This run uses the IHP SG13G2 PDK with a modified .lib file. The gates' delay, capacitance and power values were changed, so the results differ from those of the original IHP SG13G2. The other PDK files (.lef, .gds, wire RC) are unchanged.

File: src/rtl/scalar_wb_ctrl.sv
// Scalar writeback controller: merges ALU results and buffered load returns
// into one registered register-file write port, and tracks pending loads.
module scalar_wb_ctrl #(
    parameter int unsigned DEPTH  = 4,
    parameter int unsigned DATA_W = 16,
    parameter int unsigned ADDR_W = 3
) (
    input  logic                     clk,
    input  logic                     rst,
    input  logic                     alu_vld,
    input  logic [ADDR_W-1:0]        alu_dst,
    input  logic [DATA_W-1:0]        alu_data,
    input  logic                     ld_issue,
    input  logic [ADDR_W-1:0]        ld_issue_dst,
    input  logic                     ld_vld,
    output logic                     ld_rdy,
    input  logic [ADDR_W-1:0]        ld_dst,
    input  logic [DATA_W-1:0]        ld_data,
    output logic                     wr_en,
    output logic [ADDR_W-1:0]        wr_dst,
    output logic [DATA_W-1:0]        wr_data,
    output logic [(1<<ADDR_W)-1:0]   pend,
    output logic                     busy
);

    localparam int unsigned NREG  = 1 << ADDR_W;
    localparam int unsigned PTR_W = (DEPTH > 1) ? $clog2(DEPTH) : 1;
    localparam int unsigned CNT_W = $clog2(DEPTH + 1);

    typedef struct packed {
        logic [ADDR_W-1:0] dst;
        logic [DATA_W-1:0] data;
    } ld_entry_t;

    ld_entry_t              fifo_mem [DEPTH];
    logic [PTR_W-1:0]       rd_ptr;
    logic [PTR_W-1:0]       wr_ptr;
    logic [CNT_W-1:0]       count;

    logic                   full_c;
    logic                   empty_c;
    logic                   push_c;
    logic                   pop_c;
    ld_entry_t              head_c;
    logic [NREG-1:0]        pend_nxt_c;
    logic [CNT_W-1:0]       count_nxt_c;

    // Full is derived from the registered count only, so a same-cycle pop
    // never re-opens ld_rdy.
    always_comb begin
        full_c  = (count == CNT_W'(DEPTH));
        empty_c = (count == '0);
        ld_rdy  = !full_c && !rst;
        push_c  = ld_vld && ld_rdy;
        pop_c   = !alu_vld && !empty_c && !rst;
        head_c  = fifo_mem[rd_ptr];
        busy    = !rst && (!empty_c || (|pend));
    end

    // Occupancy and scoreboard next state; a set on the same bit beats a clear.
    always_comb begin
        count_nxt_c = count;
        case ({push_c, pop_c})
            2'b10:   count_nxt_c = count + CNT_W'(1);
            2'b01:   count_nxt_c = count - CNT_W'(1);
            default: count_nxt_c = count;
        endcase

        pend_nxt_c = pend;
        if (pop_c) begin
            pend_nxt_c[head_c.dst] = 1'b0;
        end
        if (ld_issue) begin
            pend_nxt_c[ld_issue_dst] = 1'b1;
        end
    end

    // Entry storage carries no reset; occupancy and pointers define validity.
    always_ff @(posedge clk) begin
        if (push_c) begin
            fifo_mem[wr_ptr] <= '{dst: ld_dst, data: ld_data};
        end
    end

    always_ff @(posedge clk) begin
        if (rst) begin
            rd_ptr <= '0;
            wr_ptr <= '0;
            count  <= '0;
            pend   <= '0;
        end else begin
            if (push_c) begin
                wr_ptr <= (wr_ptr == PTR_W'(DEPTH - 1)) ? '0 : wr_ptr + PTR_W'(1);
            end
            if (pop_c) begin
                rd_ptr <= (rd_ptr == PTR_W'(DEPTH - 1)) ? '0 : rd_ptr + PTR_W'(1);
            end
            count <= count_nxt_c;
            pend  <= pend_nxt_c;
        end
    end

    // Write port: ALU first, then FIFO head; address/data hold when idle.
    always_ff @(posedge clk) begin
        if (rst) begin
            wr_en   <= 1'b0;
            wr_dst  <= '0;
            wr_data <= '0;
        end else if (alu_vld) begin
            wr_en   <= 1'b1;
            wr_dst  <= alu_dst;
            wr_data <= alu_data;
        end else if (pop_c) begin
            wr_en   <= 1'b1;
            wr_dst  <= head_c.dst;
            wr_data <= head_c.data;
        end else begin
            wr_en   <= 1'b0;
        end
    end

endmodule

File: config.mk
export PLATFORM = ihp-sg13g2
export DESIGN_NAME = scalar_wb_ctrl
export DESIGN_NICKNAME = d
export VERILOG_FILES = /design/src/rtl/scalar_wb_ctrl.sv
export SDC_FILE = /design/constraint.sdc
export NUM_CORES = 1
export LEC_CHECK = 0
export ABC_AREA = 1
export BUFFER_PORTS_ARGS = -buffer_cell sg13g2_buf_2
export CORE_UTILIZATION = 55
export CTS_BUF_LIST = sg13g2_buf_2 sg13g2_buf_4 sg13g2_buf_8
export CTS_CLUSTER_SIZE = 6
export DETAILED_ROUTE_END_ITERATION = 6
export GPL_ROUTABILITY_DRIVEN = 0
export GPL_TIMING_DRIVEN = 0
export LIB_FILES = /design/modified/sg13g2_stdcell_typ_1p20V_25C.lib
export PLACE_DENSITY = 0.78
export SYNTH_ARGS = -nofsm -noshare
export SYNTH_HDL_FRONTEND = slang
export SYNTH_SLANG_ARGS = --single-unit
File: constraint.sdc
create_clock -name clk -period 1.7 [get_ports clk]
set_input_delay 0.255 -clock clk [delete_from_list [all_inputs] [get_ports clk]]
set_output_delay 0.255 -clock clk [all_outputs]
set_load 0.02 [all_outputs]
File: ihp-sg13g2_excerpts/config.mk
# Excerpt of ihp-sg13g2/config.mk
# A value set with ?= is a default, which the design's own settings replace.
export DONT_USE_CELLS += \
sg13g2_lgcp_1 \
sg13g2_sighold \
sg13g2_slgcp_1 \
sg13g2_dfrbp_2
export IO_PLACER_V ?= Metal2
export IO_PLACER_H ?= Metal3
export MIN_ROUTING_LAYER    ?= Metal2
export MAX_ROUTING_LAYER    ?= Metal5
File: ihp-sg13g2_excerpts/tech.lef
# Excerpt of ihp-sg13g2/lef/sg13g2_tech.lef
LAYER Metal1
  TYPE ROUTING ;
  DIRECTION HORIZONTAL ;
  PITCH 0.42 ;
  WIDTH 0.16 ;
END Metal1
LAYER Metal2
  TYPE ROUTING ;
  DIRECTION VERTICAL ;
  PITCH 0.48 ;
  WIDTH 0.20 ;
END Metal2
LAYER Metal3
  TYPE ROUTING ;
  DIRECTION HORIZONTAL ;
  PITCH 0.42 ;
  WIDTH 0.20 ;
END Metal3
LAYER Metal4
  TYPE ROUTING ;
  DIRECTION VERTICAL ;
  PITCH 0.48 ;
  WIDTH 0.20 ;
END Metal4
LAYER Metal5
  TYPE ROUTING ;
  DIRECTION HORIZONTAL ;
  PITCH 0.42 ;
  WIDTH 0.20 ;
END Metal5
# Excerpt of ihp-sg13g2/lef/sg13g2_stdcell.lef
SITE CoreSite
  CLASS CORE ;
  SIZE 0.48 BY 3.78 ;
END CoreSite
File: ihp-sg13g2_excerpts/setRC.tcl
# Excerpt of ihp-sg13g2/setRC.tcl
# Resistance in kohm and capacitance in pF, per um of wire. Final timing uses extracted values instead.
set_layer_rc -layer Metal2 -resistance 2.53519E-03 -capacitance 1.69121E-04
set_layer_rc -layer Metal3 -resistance 1.54329E-03 -capacitance 1.82832E-04
set_layer_rc -layer Metal4 -resistance 6.31424E-04 -capacitance 1.66454E-04
set_layer_rc -layer Metal5 -resistance 6.84051E-04 -capacitance 8.57431E-05
set_wire_rc -signal -resistance 2.07259E-03 -capacitance 1.73072E-04
set_wire_rc -clock -resistance 2.48603E-03 -capacitance 1.44812E-04
File: ihp-sg13g2_excerpts/modified/cells.lib
/* Modified .lib (not the original IHP SG13G2 values) */
/* An excerpt, not the whole library; the values are the modified ones that the flow read. Cells:
   for some kinds of gate, the type with the most total area after synthesis of run 1. Some cells of
   the worst setup path after layout of run 1 are included. Delay tables are given for some arcs of
   that path, cut to the rows and columns near its slews and loads. Further tables are examples,
   with their first few index points only. Everything else is left out. */
/* /design/modified/sg13g2_stdcell_typ_1p20V_25C.lib (modified) */
library (sg13g2_stdcell_typ_1p20V_25C) {
  delay_model : table_lookup;
  capacitive_load_unit (1,pf);
  leakage_power_unit : "1pW";
  time_unit : "1ns";
  voltage_unit : "1V";
  nom_voltage : 1.2;
  power_lut_template (POWER_7x7ds1) {
    variable_1 : input_transition_time;
    variable_2 : total_output_net_capacitance;
  }
  lu_table_template (TIMING_DELAY_7x7ds1) {
    variable_1 : input_net_transition;
    variable_2 : total_output_net_capacitance;
  }
  power_lut_template (passive_POWER_7x1ds1) {
    variable_1 : input_transition_time;
  }
  cell (sg13g2_a21oi_1) {
    area : 9.072;
    cell_leakage_power : 208.348;
    pin (Y) {
      direction : "output";
      function : "!((A1*A2)+B1)";
      timing () {
        related_pin : "A1";
        timing_sense : negative_unate;
        timing_type : combinational;
        cell_fall (TIMING_DELAY_7x7ds1) {
          index_1 ("0.0186, 0.0966");
          index_2 ("0.001, 0.0234");
          values ( \
            "0.0505436, 0.171875", \
            "0.0878497, 0.225647" \
          );
        }
      }
      internal_power () {
        related_pin : "B1";
        rise_power (POWER_7x7ds1) {
          index_1 ("0.0186, 0.0966");
          index_2 ("0.001, 0.0234, 0.039");
          values ( \
            "0.00295441, 0.00354387, 0.00348949", \
            "0.0028761, 0.00321601, 0.00327929" \
          );
        }
      }
    }
    pin (A1) {
      direction : "input";
      capacitance : 0.0029235;
      rise_capacitance : 0.00289634;
      fall_capacitance : 0.00295066;
    }
    pin (A2) {
      direction : "input";
      capacitance : 0.00295801;
      rise_capacitance : 0.00300295;
      fall_capacitance : 0.00291307;
    }
    pin (B1) {
      direction : "input";
      capacitance : 0.00279194;
      rise_capacitance : 0.00286034;
      fall_capacitance : 0.00272356;
    }
  }
  cell (sg13g2_and2_1) {
    area : 9.072;
    cell_leakage_power : 198.158;
    pin (X) {
      direction : "output";
      function : "(A*B)";
      timing () {
        related_pin : "A";
        timing_sense : positive_unate;
        timing_type : combinational;
        cell_rise (TIMING_DELAY_7x7ds1) {
          index_1 ("0.0186, 0.0966");
          index_2 ("0.001, 0.0234");
          values ( \
            "0.0981203, 0.199921", \
            "0.145761, 0.249003" \
          );
        }
      }
    }
    pin (A) {
      direction : "input";
      capacitance : 0.00241543;
      rise_capacitance : 0.00241715;
      fall_capacitance : 0.0024137;
    }
    pin (B) {
      direction : "input";
      capacitance : 0.00240931;
      rise_capacitance : 0.00246002;
      fall_capacitance : 0.0023586;
    }
  }
  cell (sg13g2_buf_1) {
    area : 7.2576;
    cell_leakage_power : 179.817;
    pin (X) {
      direction : "output";
      function : "A";
    }
    pin (A) {
      direction : "input";
      capacitance : 0.00190125;
      rise_capacitance : 0.00192589;
      fall_capacitance : 0.0018766;
    }
  }
  cell (sg13g2_buf_2) {
    area : 9.072;
    pin (X) {
      direction : "output";
      function : "A";
      timing () {
        related_pin : "A";
        timing_sense : positive_unate;
        timing_type : combinational;
        cell_fall (TIMING_DELAY_7x7ds1) {
          index_1 ("0.0186, 0.0966, 0.174");
          index_2 ("0.001, 0.0468, 0.078");
          values ( \
            "0.0738677, 0.148307, 0.190824", \
            "0.117768, 0.19378, 0.2364", \
            "0.14663, 0.224947, 0.267752" \
          );
        }
      }
    }
    pin (A) {
      direction : "input";
      capacitance : 0.00220018;
      rise_capacitance : 0.00223692;
      fall_capacitance : 0.00216344;
    }
  }
  cell (sg13g2_dfrbpq_1) {
    area : 48.9888;
    cell_leakage_power : 1031.24;
    pin (Q) {
      direction : "output";
      function : "IQ";
    }
    pin (CLK) {
      direction : "input";
      capacitance : 0.00210496;
      rise_capacitance : 0.00225671;
      fall_capacitance : 0.00192791;
      internal_power () {
        rise_power (passive_POWER_7x1ds1) {
          index_1 ("0.0186, 0.0966");
          values ( \
            "0.0146922, 0.0141785" \
          );
        }
      }
    }
    pin (D) {
      direction : "input";
      capacitance : 0.00107891;
      rise_capacitance : 0.00107124;
      fall_capacitance : 0.00108659;
    }
    pin (RESET_B) {
      direction : "input";
      capacitance : 0.00386586;
      rise_capacitance : 0.00387341;
      fall_capacitance : 0.00385957;
    }
    ff (IQ,IQN) {
      clear : "RESET_B'";
      clocked_on : "CLK";
      next_state : "D";
    }
  }
  cell (sg13g2_dfrbpq_2) {
    area : 50.8032;
    pin (Q) {
      direction : "output";
      function : "IQ";
      timing () {
        related_pin : "CLK";
        timing_sense : non_unate;
        timing_type : rising_edge;
        cell_fall (TIMING_DELAY_7x7ds1) {
          index_1 ("0.0186, 0.0966");
          index_2 ("0.001, 0.0468");
          values ( \
            "0.250194, 0.343754", \
            "0.306559, 0.400011" \
          );
        }
      }
    }
    pin (CLK) {
      direction : "input";
      capacitance : 0.00211209;
      rise_capacitance : 0.00226409;
      fall_capacitance : 0.00193474;
    }
    pin (D) {
      direction : "input";
      capacitance : 0.00108169;
      rise_capacitance : 0.00107413;
      fall_capacitance : 0.00108926;
    }
    pin (RESET_B) {
      direction : "input";
      capacitance : 0.00389935;
      rise_capacitance : 0.00390722;
      fall_capacitance : 0.00389279;
    }
    ff (IQ,IQN) {
      clear : "RESET_B'";
      clocked_on : "CLK";
      next_state : "D";
    }
  }
  cell (sg13g2_inv_1) {
    area : 5.4432;
    cell_leakage_power : 131.677;
    pin (Y) {
      direction : "output";
      function : "!(A)";
    }
    pin (A) {
      direction : "input";
      capacitance : 0.00266673;
      rise_capacitance : 0.00271486;
      fall_capacitance : 0.00261861;
    }
  }
  cell (sg13g2_inv_4) {
    area : 10.8864;
    pin (Y) {
      direction : "output";
      function : "!(A)";
      timing () {
        related_pin : "A";
        timing_sense : negative_unate;
        timing_type : combinational;
        cell_rise (TIMING_DELAY_7x7ds1) {
          index_1 ("0.0186, 0.0966");
          index_2 ("0.001, 0.0936, 0.156");
          values ( \
            "0.0315819, 0.159534, 0.241572", \
            "0.0587147, 0.239697, 0.32491" \
          );
        }
      }
    }
    pin (A) {
      direction : "input";
      capacitance : 0.0104356;
      rise_capacitance : 0.0106227;
      fall_capacitance : 0.0102484;
    }
  }
  cell (sg13g2_nand4_1) {
    area : 10.8864;
    cell_leakage_power : 202.374;
    pin (Y) {
      direction : "output";
      function : "!(A*B*C*D)";
      timing () {
        related_pin : "D";
        timing_sense : negative_unate;
        timing_type : combinational;
        cell_fall (TIMING_DELAY_7x7ds1) {
          index_1 ("0.0186, 0.0966");
          index_2 ("0.001, 0.0234, 0.039");
          values ( \
            "0.164253, 0.516562, 0.759209", \
            "0.215412, 0.57417, 0.817532" \
          );
        }
      }
    }
    pin (A) {
      direction : "input";
      capacitance : 0.00267006;
      rise_capacitance : 0.0026993;
      fall_capacitance : 0.00264081;
    }
    pin (B) {
      direction : "input";
      capacitance : 0.00279962;
      rise_capacitance : 0.00288949;
      fall_capacitance : 0.00270973;
    }
    pin (C) {
      direction : "input";
      capacitance : 0.00281704;
      rise_capacitance : 0.00291873;
      fall_capacitance : 0.00271534;
    }
    pin (D) {
      direction : "input";
      capacitance : 0.00278939;
      rise_capacitance : 0.00290278;
      fall_capacitance : 0.002676;
    }
  }
  cell (sg13g2_nor2_1) {
    area : 7.2576;
    cell_leakage_power : 169.164;
    pin (Y) {
      direction : "output";
      function : "!(A+B)";
      timing () {
        related_pin : "B";
        timing_sense : negative_unate;
        timing_type : combinational;
        cell_rise (TIMING_DELAY_7x7ds1) {
          index_1 ("0.174, 0.3294");
          index_2 ("0.001, 0.0234, 0.039");
          values ( \
            "0.0727944, 0.243542, 0.337767", \
            "0.0901627, 0.303712, 0.407678" \
          );
        }
      }
      internal_power () {
        related_pin : "B";
        rise_power (POWER_7x7ds1) {
          index_1 ("0.0186, 0.0966");
          index_2 ("0.001, 0.0234");
          values ( \
            "0.00371436, 0.0044091", \
            "0.00357565, 0.00398791" \
          );
        }
      }
    }
    pin (A) {
      direction : "input";
      capacitance : 0.00228051;
      rise_capacitance : 0.00225914;
      fall_capacitance : 0.00230189;
    }
    pin (B) {
      direction : "input";
      capacitance : 0.00218929;
      rise_capacitance : 0.00224458;
      fall_capacitance : 0.00213401;
    }
  }
  cell (sg13g2_o21ai_1) {
    area : 9.072;
    cell_leakage_power : 283.674;
    pin (Y) {
      direction : "output";
      function : "!((A1+A2)*B1)";
      timing () {
        related_pin : "A1";
        timing_sense : negative_unate;
        timing_type : combinational;
        cell_rise (TIMING_DELAY_7x7ds1) {
          index_1 ("0.0186, 0.0966");
          index_2 ("0.001, 0.0234, 0.039");
          values ( \
            "0.0741941, 0.248226, 0.367392", \
            "0.105837, 0.284196, 0.403676" \
          );
        }
      }
    }
    pin (A1) {
      direction : "input";
      capacitance : 0.00320297;
      rise_capacitance : 0.00329097;
      fall_capacitance : 0.00311497;
    }
    pin (A2) {
      direction : "input";
      capacitance : 0.00317357;
      rise_capacitance : 0.00335116;
      fall_capacitance : 0.00299598;
    }
    pin (B1) {
      direction : "input";
      capacitance : 0.00304915;
      rise_capacitance : 0.00313464;
      fall_capacitance : 0.00296366;
    }
  }
  cell (sg13g2_tiehi) {
    area : 7.2576;
    cell_leakage_power : 91.7444;
    pin (L_HI) {
      direction : "output";
      function : "1";
    }
  }
  cell (sg13g2_xnor2_1) {
    area : 14.5152;
    cell_leakage_power : 471.336;
    pin (Y) {
      direction : "output";
      function : "!(A^B)";
      timing () {
        related_pin : "A";
        timing_sense : non_unate;
        timing_type : combinational;
        cell_rise (TIMING_DELAY_7x7ds1) {
          index_1 ("0.0186, 0.0966");
          index_2 ("0.001, 0.0234");
          values ( \
            "0.0913854, 0.313177", \
            "0.137656, 0.367219" \
          );
        }
      }
    }
    pin (A) {
      direction : "input";
      capacitance : 0.00432878;
      rise_capacitance : 0.00435433;
      fall_capacitance : 0.00430322;
    }
    pin (B) {
      direction : "input";
      capacitance : 0.003918;
      rise_capacitance : 0.0039344;
      fall_capacitance : 0.0039016;
    }
  }
}
Results with the modified .lib:
---- Use of the excerpt's cells after synthesis of run 1 ----
instances and area
  cell              count  area of all instances (um^2)
  dfrbpq_1          113    5535.7
  nor2_1            120    870.9
  a21oi_1           85     771.1
  inv_1             77     419.1
  o21ai_1           18     163.3
  buf_1             22     159.7
  buf_2             5      45.4
  inv_4             4      43.5
  nand4_1           2      21.8
  xnor2_1           1      14.5
  and2_1            1      9.1
  tiehi             1      7.3
  other types (11)  224    2434.9
  all cells         673    10496.3

---- Worst setup path after layout of run 1, arc by arc ----
Extracted parasitics: loads include the wires, and delays are computed at the effective capacitance, not at the whole load.
start of the path
  path kind ............................... register to output
  launch clock arrival .................... 0.5100 ns
arcs
  cell      timing arc  edge in and out  input wire delay (ns)  input slew (ns)  fanout  load capacitance (pF)  arc delay (ns)
  dfrbpq_2  CLK->Q      rise->fall       0.0000                 0.0425           2       0.0164                 0.2988
  inv_4     A->Y        fall->rise       0.0002                 0.0570           2       0.0154                 0.0688
  nand4_1   D->Y        rise->fall       0.0003                 0.0549           1       0.0082                 0.3021
  nor2_1    B->Y        fall->rise       0.0001                 0.2500           1       0.0044                 0.1107
  a21oi_1   A1->Y       rise->fall       0.0000                 0.0928           1       0.0042                 0.1059
  buf_2     A->X        fall->fall       0.0000                 0.0720           1       0.0261                 0.1450
at the end point
  arrival time ............................ 1.5425 ns
  required time ........................... 1.4450 ns
  setup slack ............................. -0.0975 ns

Results with the modified .lib:
==> results of run 1 <==
synthesized netlist by cell type, drive strengths merged:
cell type,number
nor4,8
tiehi,1
buf,40
nand4,2
a21oi,104
dfrbpq,113
nor2b,77
nor3,92
inv,82
nor2,133
and2,1
xnor2,1
nand2,1
o21ai,18
worst min-delay path by stage:
stage	slack [ps]	cells past startpoint	to
2_1_floorplan	380	1	wr_en$_SDFF_PP0_
3_3_place_gp	400	2	fifo_mem[0][4]$_DFFE_PP_
3_5_place_dp	400	2	fifo_mem[3][7]$_DFFE_PP_
4_1_cts	20	4	pend[2]$_SDFF_PP0_
5_1_grt	2	3	wr_data[9]$_SDFFE_PP0P_
6_report	40	3	wr_data[1]$_SDFFE_PP0P_
routing by layer:
layer / GRT usage [%] / wire (µm) / vias up / part of all wire (%)
Metal3: 17.69 / 10980 / 218 / 43
Metal4: 0.1349 / 1352 / 0 / 5.3
Metal5: 0 / 0 / - / 0
Metal1: - / - / 2831 / -
Metal2: 28.12 / 13020 / 2681 / 51
worst max-delay path, delay by kind of cell, from the launching register on:
family          cells  cell delay (ps)
compound gates      1              110
buf+inv             2              210
flops               1              300
simple gates        2              410
final cells by class:
| type | instances | share of cell area [%] |
|---|---|---|
| Multi-Input combinational cell | 437 | 28.49 |
| Buffer | 37 | 3.773 |
| Tie cell | 113 | 5.761 |
| Timing Repair Buffer | 168 | 12.62 |
| Inverter | 82 | 3.454 |
| Clock buffer | 64 | 6.972 |
| Sequential cell | 113 | 38.94 |
stage by stage:
stage / util (%) / cell area, µm² / std cells / TNS (ps) / power (mW)
after floorplan: - / 11310 / 785 / 0 / 6.664
after global placement: 63.96 / 11990 / 860 / 0 / 6.938
after detailed placement: 65.51 / 12280 / 900 / -22320 / 7.020
after CTS: 73.54 / 13790 / 997 / -48.80 / 10.20
after global routing: 75.94 / 14240 / 1014 / -390.1 / 10.61
final: 75.94 / 14240 / 1014 / -97.54 / 10.31
placed cells by master, fill, tap and decap left out, drive strengths merged:
cell type / n
a21oi: 104
xnor2: 1
nand4: 2
tiehi: 113
dlygate4sd3: 1
inv: 82
o21ai: 18
nor2: 133
nor4: 8
dfrbpq: 113
nor2b: 77
nand2: 1
buf: 268
nor3: 92
and2: 1
kinds of logic (layout without fill, tap and decap cells):
group / Yosys count / count (layout) / synth area share (%)
DFF: 113 / 113 / 52.74
other: 1 / 113 / 0.06914
buffers and inverters: 122 / 351 / 9.628
xor gates and xnor gates: 1 / 1 / 0.1383
AOI/OAI and AO/OA: 122 / 122 / 11.53
and+or+nand+nor: 314 / 314 / 25.89
state kept, by name, summed over array words and instances, names as in the netlist, named ones only:
register	flops
wr_dst	3
pend	8
count	3
wr_data	16
fifo_mem	76
rd_ptr	2
wr_en	1
wr_ptr	2
report_power, final:
part / internal [mW] / total (mW) / switching (mW)
combinational: 0.860 / 1.40 / 0.543
clock: 2.41 / 3.18 / 0.773
sequential: 5.59 / 5.73 / 0.140
what timing repair did:
action                                  CTS  global route
resized for setup                        61            64
hold buffers                              1             0
gates cloned                              0             0
endpoints found under the setup margin   77            93
endpoints found under the hold margin     1             0
setup buffers                            33            22
pin swaps                                 8            11
==> summary.md, run 1 <==
| Metric | Value |
|---|---|
| Via count | 5730 |
| Tap cell count | 0 |
| CTS Root Buffer Type | buf_4 |
| Min Tclk post-route | 1798 ps |
| Row cnt | 36 |
| Initial Util | a little under three fifths |
| Worst-path cell chain | inv_4 > nand4_1 > nor2_1 > a21oi_1 > buf_2 |
| Critical path data required time | 1440 ps |
| Setup-failing EPs final | 1 |
| Outcome | complete, but fails checks |
| R2R cell count | 16 |
| Slowest stage delay, CP | 300 ps |
| First-pass DRT Iterations | 4 |
| Failing checks | fanout limit, setup timing |
| Gr usage total | between 10% and 20% |
| Min Hold Slack | 35.61 ps |
| Die width | 173.1 µm |
| P&R area growth vs syn | 35.63% |
| Clock Path Buffers | 3 |
| Synth area leaders | dfrbpq_1 53%, nor2_1 8.3%, nor3_1 7.4%, a21oi_1 7.3%, nor2b_1 6.7% |
| Clock skew | roughly 10 ps |
| Congestion Overflow GR | 0 |
| Port Buf Inserts | 75 |
| Mapped Area | between 10000 and 15000 µm² |
| Critical path class | register to primary output |
| Worst R2R End | pend[4]$_SDFF_PP0_ |
| Layout cell share with drive strength beyond 1 | between 20% and 30% |
| Post-synthesis sequential area ratio | between 50% and 60% |
| Critical Path Slowest Stage Cell | dfrbpq_2 |
| Crit path max fanout | 2 |
| Multi-input gate area | roughly 4100 µm² |
| Setup WS post-layout | -97.54 ps |
| CTS clk-pin slew, worst paths | approximately 40 ps |
| Pwr Density | roughly 720 nW/µm² |
| Max-Cap Viols | 0 |
| Syn Area/Cell | between 15 and 20 µm² |
| Via-to-Cell Ratio | approximately 5.7 |
| Leak pwr | about 680 nW |
| RSZ-0062 raised after global routing | yes |
| Nets | between 1k and 1.5k |
| CTS Sinks | about 110 |
| Max-fanout violation count | 1 |
| Fill cell count | a little under 800 |
| Post-route ant nets | 0 |
| Post-Route WL | ~25 mm |
| Final Hold Fails | 0 |
| Fmax | roughly 560 MHz |
| # DRC | 0 |
| Vias in the first global route | 5689 |
| Worst hold path class | input pin to register |
| Hold_sp | alu_data[1] |
| Io pins | 76 |
| Clock latency at the later pin of the worst-skew pair | 510 ps |
| Place WS | -679.0 ps |
| Largest net degree at the start of global routing | 17 |
| Area leader, netlist | dfrbpq_1 |
| #FFs+latches synth | 113 |
| Final Max Slew Viols | 0 |
| Initial drt markers | 397 |
| Fin crit share | 105.7% |
| Sequential cell area | roughly 5500 µm² |
| Die height | between 150 and 200 µm |
| # diodes | 0 |
| H-tree lvl count | 5 |
| CP Data Arrival Time | about 1500 ps |
| CTS tree | built |
| Die area | 29980 µm² |
| Core ar. | between 15000 and 20000 µm² |
| Initial antenna violation count | 0 |
| CTS buffer count | 49 |
| Crit path from | pend[4]$_SDFF_PP0_ |
| Measured slew at the worst slew-check pin | 274.2 ps |
| Global-route wire length before repair | ~38 mm |
| Final HPWL DP | 17.40 mm |
| Slew HR | roughly 89% |
| Synth warn | 1 |
| RR Startpoint | pend[4]$_SDFF_PP0_ |
| Cells after synthesis | ~670 |
| Critical path endpoint category | primary output |
| CP endpoint | busy |
| Wire per inst | ~25 µm |
| Share of the synthesized area in the top cell type | 52.74% |
| VDD IR max | around 6.1 mV |
| Startpoint types | register |
| R2r setup slk | 30 ps |
| Yosys cell types | 23 |
Power figures use the tool's default switching activity.
==> run 2: changes to the inputs <==
--- a/config.mk
+++ b/config.mk
@@ -15,6 +15,7 @@
 export GPL_TIMING_DRIVEN = 0
 export LIB_FILES = /design/modified/sg13g2_stdcell_typ_1p20V_25C.lib
 export PLACE_DENSITY = 0.78
+export SETUP_SLACK_MARGIN = 0.3
 export SYNTH_ARGS = -nofsm -noshare
 export SYNTH_HDL_FRONTEND = slang
 export SYNTH_SLANG_ARGS = --single-unit
Results with the modified .lib:
==> run 2 against run 1 <==
Effect of this change: the run still ends with fanout limit, setup timing unresolved; via count grew 28%; sequential power rose by 2%; largest cell class unchanged; clock skew rose by 13 ps; setup slack got worse by 270 ps; first-iteration DRC count grew 99%; utilization increased by 14 points; critical path type unchanged; register-to-register slack worse by 320 ps; largest power group unchanged; count of clock-buffer cells in the layout stayed put; design area grew 19%; total power rose by 9.3%.
==> summary.md, run 2 (same netlist as run 1, synthesis figures left out) <==
| Metric | Value |
|---|---|
| Die height | 173.1 µm |
| CTS Sinks | roughly 110 |
| Io pins | 76 |
| Initial Util | between 50% and 60% |
| Congestion Overflow GR | 0 |
| Core ar. | 18750 µm² |
| Sw Share | around 18% |
| DR WL Metal3 | ~16 mm |
| Post-route ant nets | 0 |
| Global-route wire length before repair | about 51 mm |
| Critical path data required time | between 1000 and 1500 ps |
| Layout cell share with drive strength beyond 1 | 47.13% |
| P&R area growth vs syn | 61.09% |
| Slew HR | 86.32% |
| Top flop regs | fifo_mem: 76 flops, wr_data: 16 flops, pend: 8 flops |
| Critical path class | register to primary output |
| Pwr Density | about 670 nW/µm² |
| Max reg flops | 76 |
| First-pass DRT Iterations | 5 |
| Setup-failing EPs final | 63 |
| Metal4 wire length | 7.786 mm |
| Clock Power Share | approximately 30% |
| Wire per inst | 40.32 µm |
| Place WS | -719.8 ps |
| VDD IR max | about 8.7 mV |
| Leak pwr | roughly 600 nW |
| Switching Power | 2.070 mW |
| Fmax | approximately 480 MHz |
| Max-fanout violation count | 1 |
| Post-Route WL | 42.86 mm |
| Nets | 1096 |
| Failing checks | fanout limit, setup timing |
| CTS clk-pin slew, worst paths | about 40 ps |
| Clock latency at the later pin of the worst-skew pair | roughly 530 ps |
| Comb pwr share | 18.4% |
| # DRC | 0 |
| Vias in the first global route | roughly 6.5k |
| CTS tree | built |
| Commonest non-fill, non-tap cell in the layout | buf_2 |
| Row cnt | 36 |
| # diodes | 0 |
| Via count | 7347 |
| Tap cell count | 0 |
| Initial antenna violation count | 0 |
| Final Max Slew Viols | 0 |
| RSZ-0062 raised after global routing | yes |
| Via-to-Cell Ratio | 6.912 |
| Largest net degree at the start of global routing | 17 |
| Clock skew | 23.04 ps |
| Largest Register | fifo_mem |
| CTS Root Buffer Type | buf_4 |
| CTS buffer count | 49 |
| Internal power | roughly 9.2 mW |
| Finished Cell Area | ~17000 µm² |
| Placed cell area | roughly 12000 µm² |
| Initial drt markers | just under 800 |
| Final Non-Filler Cells | around 1.1k |
| Critical path endpoint category | primary output |
| Placed cell count | 900 |
| Fin crit share | 121.5% |
| Die area | ~30000 µm² |
| Measured slew at the worst slew-check pin | around 340 ps |
| Worst hold path class | input pin to register |
| Final HPWL DP | between 15 and 20 mm |
| Die width | about 170 µm |
| Port Buf Inserts | 75 |
| CP Data Arrival Time | ~1800 ps |
| Gr usage total | about 15% |
| Flop pwr share | roughly 52% |
| Setup WS post-layout | -366.0 ps |
| Most frequent cells in the layout | 115 x buf_2, 113 x tiehi, 108 x dfrbpq_1 |
| Metal2 wire length | 19.00 mm |
| Startpoint types | register |
| Final Hold Fails | 0 |
| Crit path max fanout | 2 |
| Outcome | complete, but fails checks |
| H-tree lvl count | 5 |
| Max-Cap Viols | 0 |
| Min Tclk post-route | roughly 2100 ps |
| Clock Path Buffers | 3 |
-- run 2: cell count changes in the layout (fill, tap and decap cells not counted), moves of 4 or more --
cell and delta:
nor2_1 -67, nor3_1 -30, buf_8 +11, a21oi_2 +62, buf_16 +34, inv_2 +20
nor2_2 +67, a21oi_1 -62, nor3_2 +30, buf_4 -4, buf_2 +5, inv_1 -20
-- run 2: what timing repair did --
action | 4_1_cts | 5_1_grt
setup endpoints to repair | 102 | 114
pin swaps | 28 | 28
cloned | 0 | 0
setup buffers | 72 | 24
endpoints found under the hold margin | 1 | 2
hold buffers | 1 | 2
resized for setup | 327 | 103
-- run 2: stage by stage --
| step | TNS (ps) | util (%) | hold slack [ps] | total power [mW] |
|---|---|---|---|---|
| 2_1_floorplan | 0 | - | 375.3 | 6.664 |
| 6_report | -5153 | 90.20 | 53.14 | 11.27 |
| 5_1_grt | -10770 | 90.20 | 39.67 | 11.45 |
| 3_3_place_gp | 0 | 63.96 | 398.9 | 6.938 |
| 4_1_cts | -38.04 | 85.52 | 13.73 | 10.57 |
| 3_5_place_dp | -23250 | 65.51 | 401.1 | 7.019 |
-- run 2: path summary, 6_finish.rpt --
check / start / to / slack, ps / cells past startpoint
max: pend[1]$_SDFF_PP0_ / busy / -370 / 5
min: alu_data[11] / wr_data[11]$_SDFFE_PP0P_ / 50 / 3
max reg2reg: count[0]$_SDFFE_PP0P_ / rd_ptr[0]$_SDFFE_PP0P_ / -290 / 15
min reg2reg: fifo_mem[0][14]$_DFFE_PP_ / fifo_mem[0][14]$_DFFE_PP_ / 440 / 2
-- run 2: power groups by stage --
| stage | Sequential (mW) | Clock (mW) | Combinational [mW] |
|---|---|---|---|
| detailed placement | 5.77 | 0 | 1.25 |
| floorplan | 5.76 | 0 | 0.903 |
| CTS | 5.74 | 3.15 | 1.68 |
| global placement | 5.75 | 0 | 1.19 |
| global route | 5.85 | 3.45 | 2.15 |
| finish | 5.83 | 3.36 | 2.07 |
-- run 2: cell type report --
| class | count | area (µm²) |
|---|---|---|
| repair buffers | 214 | 3358 |
| clock buffers | 64 | 992.5 |
| plain buffers | 40 | 803.8 |
| fillers | 401 | 1838 |
| inverters | 82 | 528.0 |
| tie cells | 113 | 820.1 |
| flip-flops and latches | 113 | 5545 |
| multi-input cells | 437 | 4861 |
-- run 2: critical path, cell delays in order (launching register included) --
cell and delay, ps:
dfrbpq_1 300, inv_2 130, nand4_1 400, nor2_1 190, a21oi_1 130, buf_2 140
-- run 2: per-layer routing --
layer / global-route usage [%] / share of wire [%] / vias up
Metal5: 0 / 0.56 / -
Metal4: 2.592 / 18 / 30
Metal3: 20.90 / 37 / 831
Metal2: 40.65 / 44 / 3566
Metal1: - / - / 2920
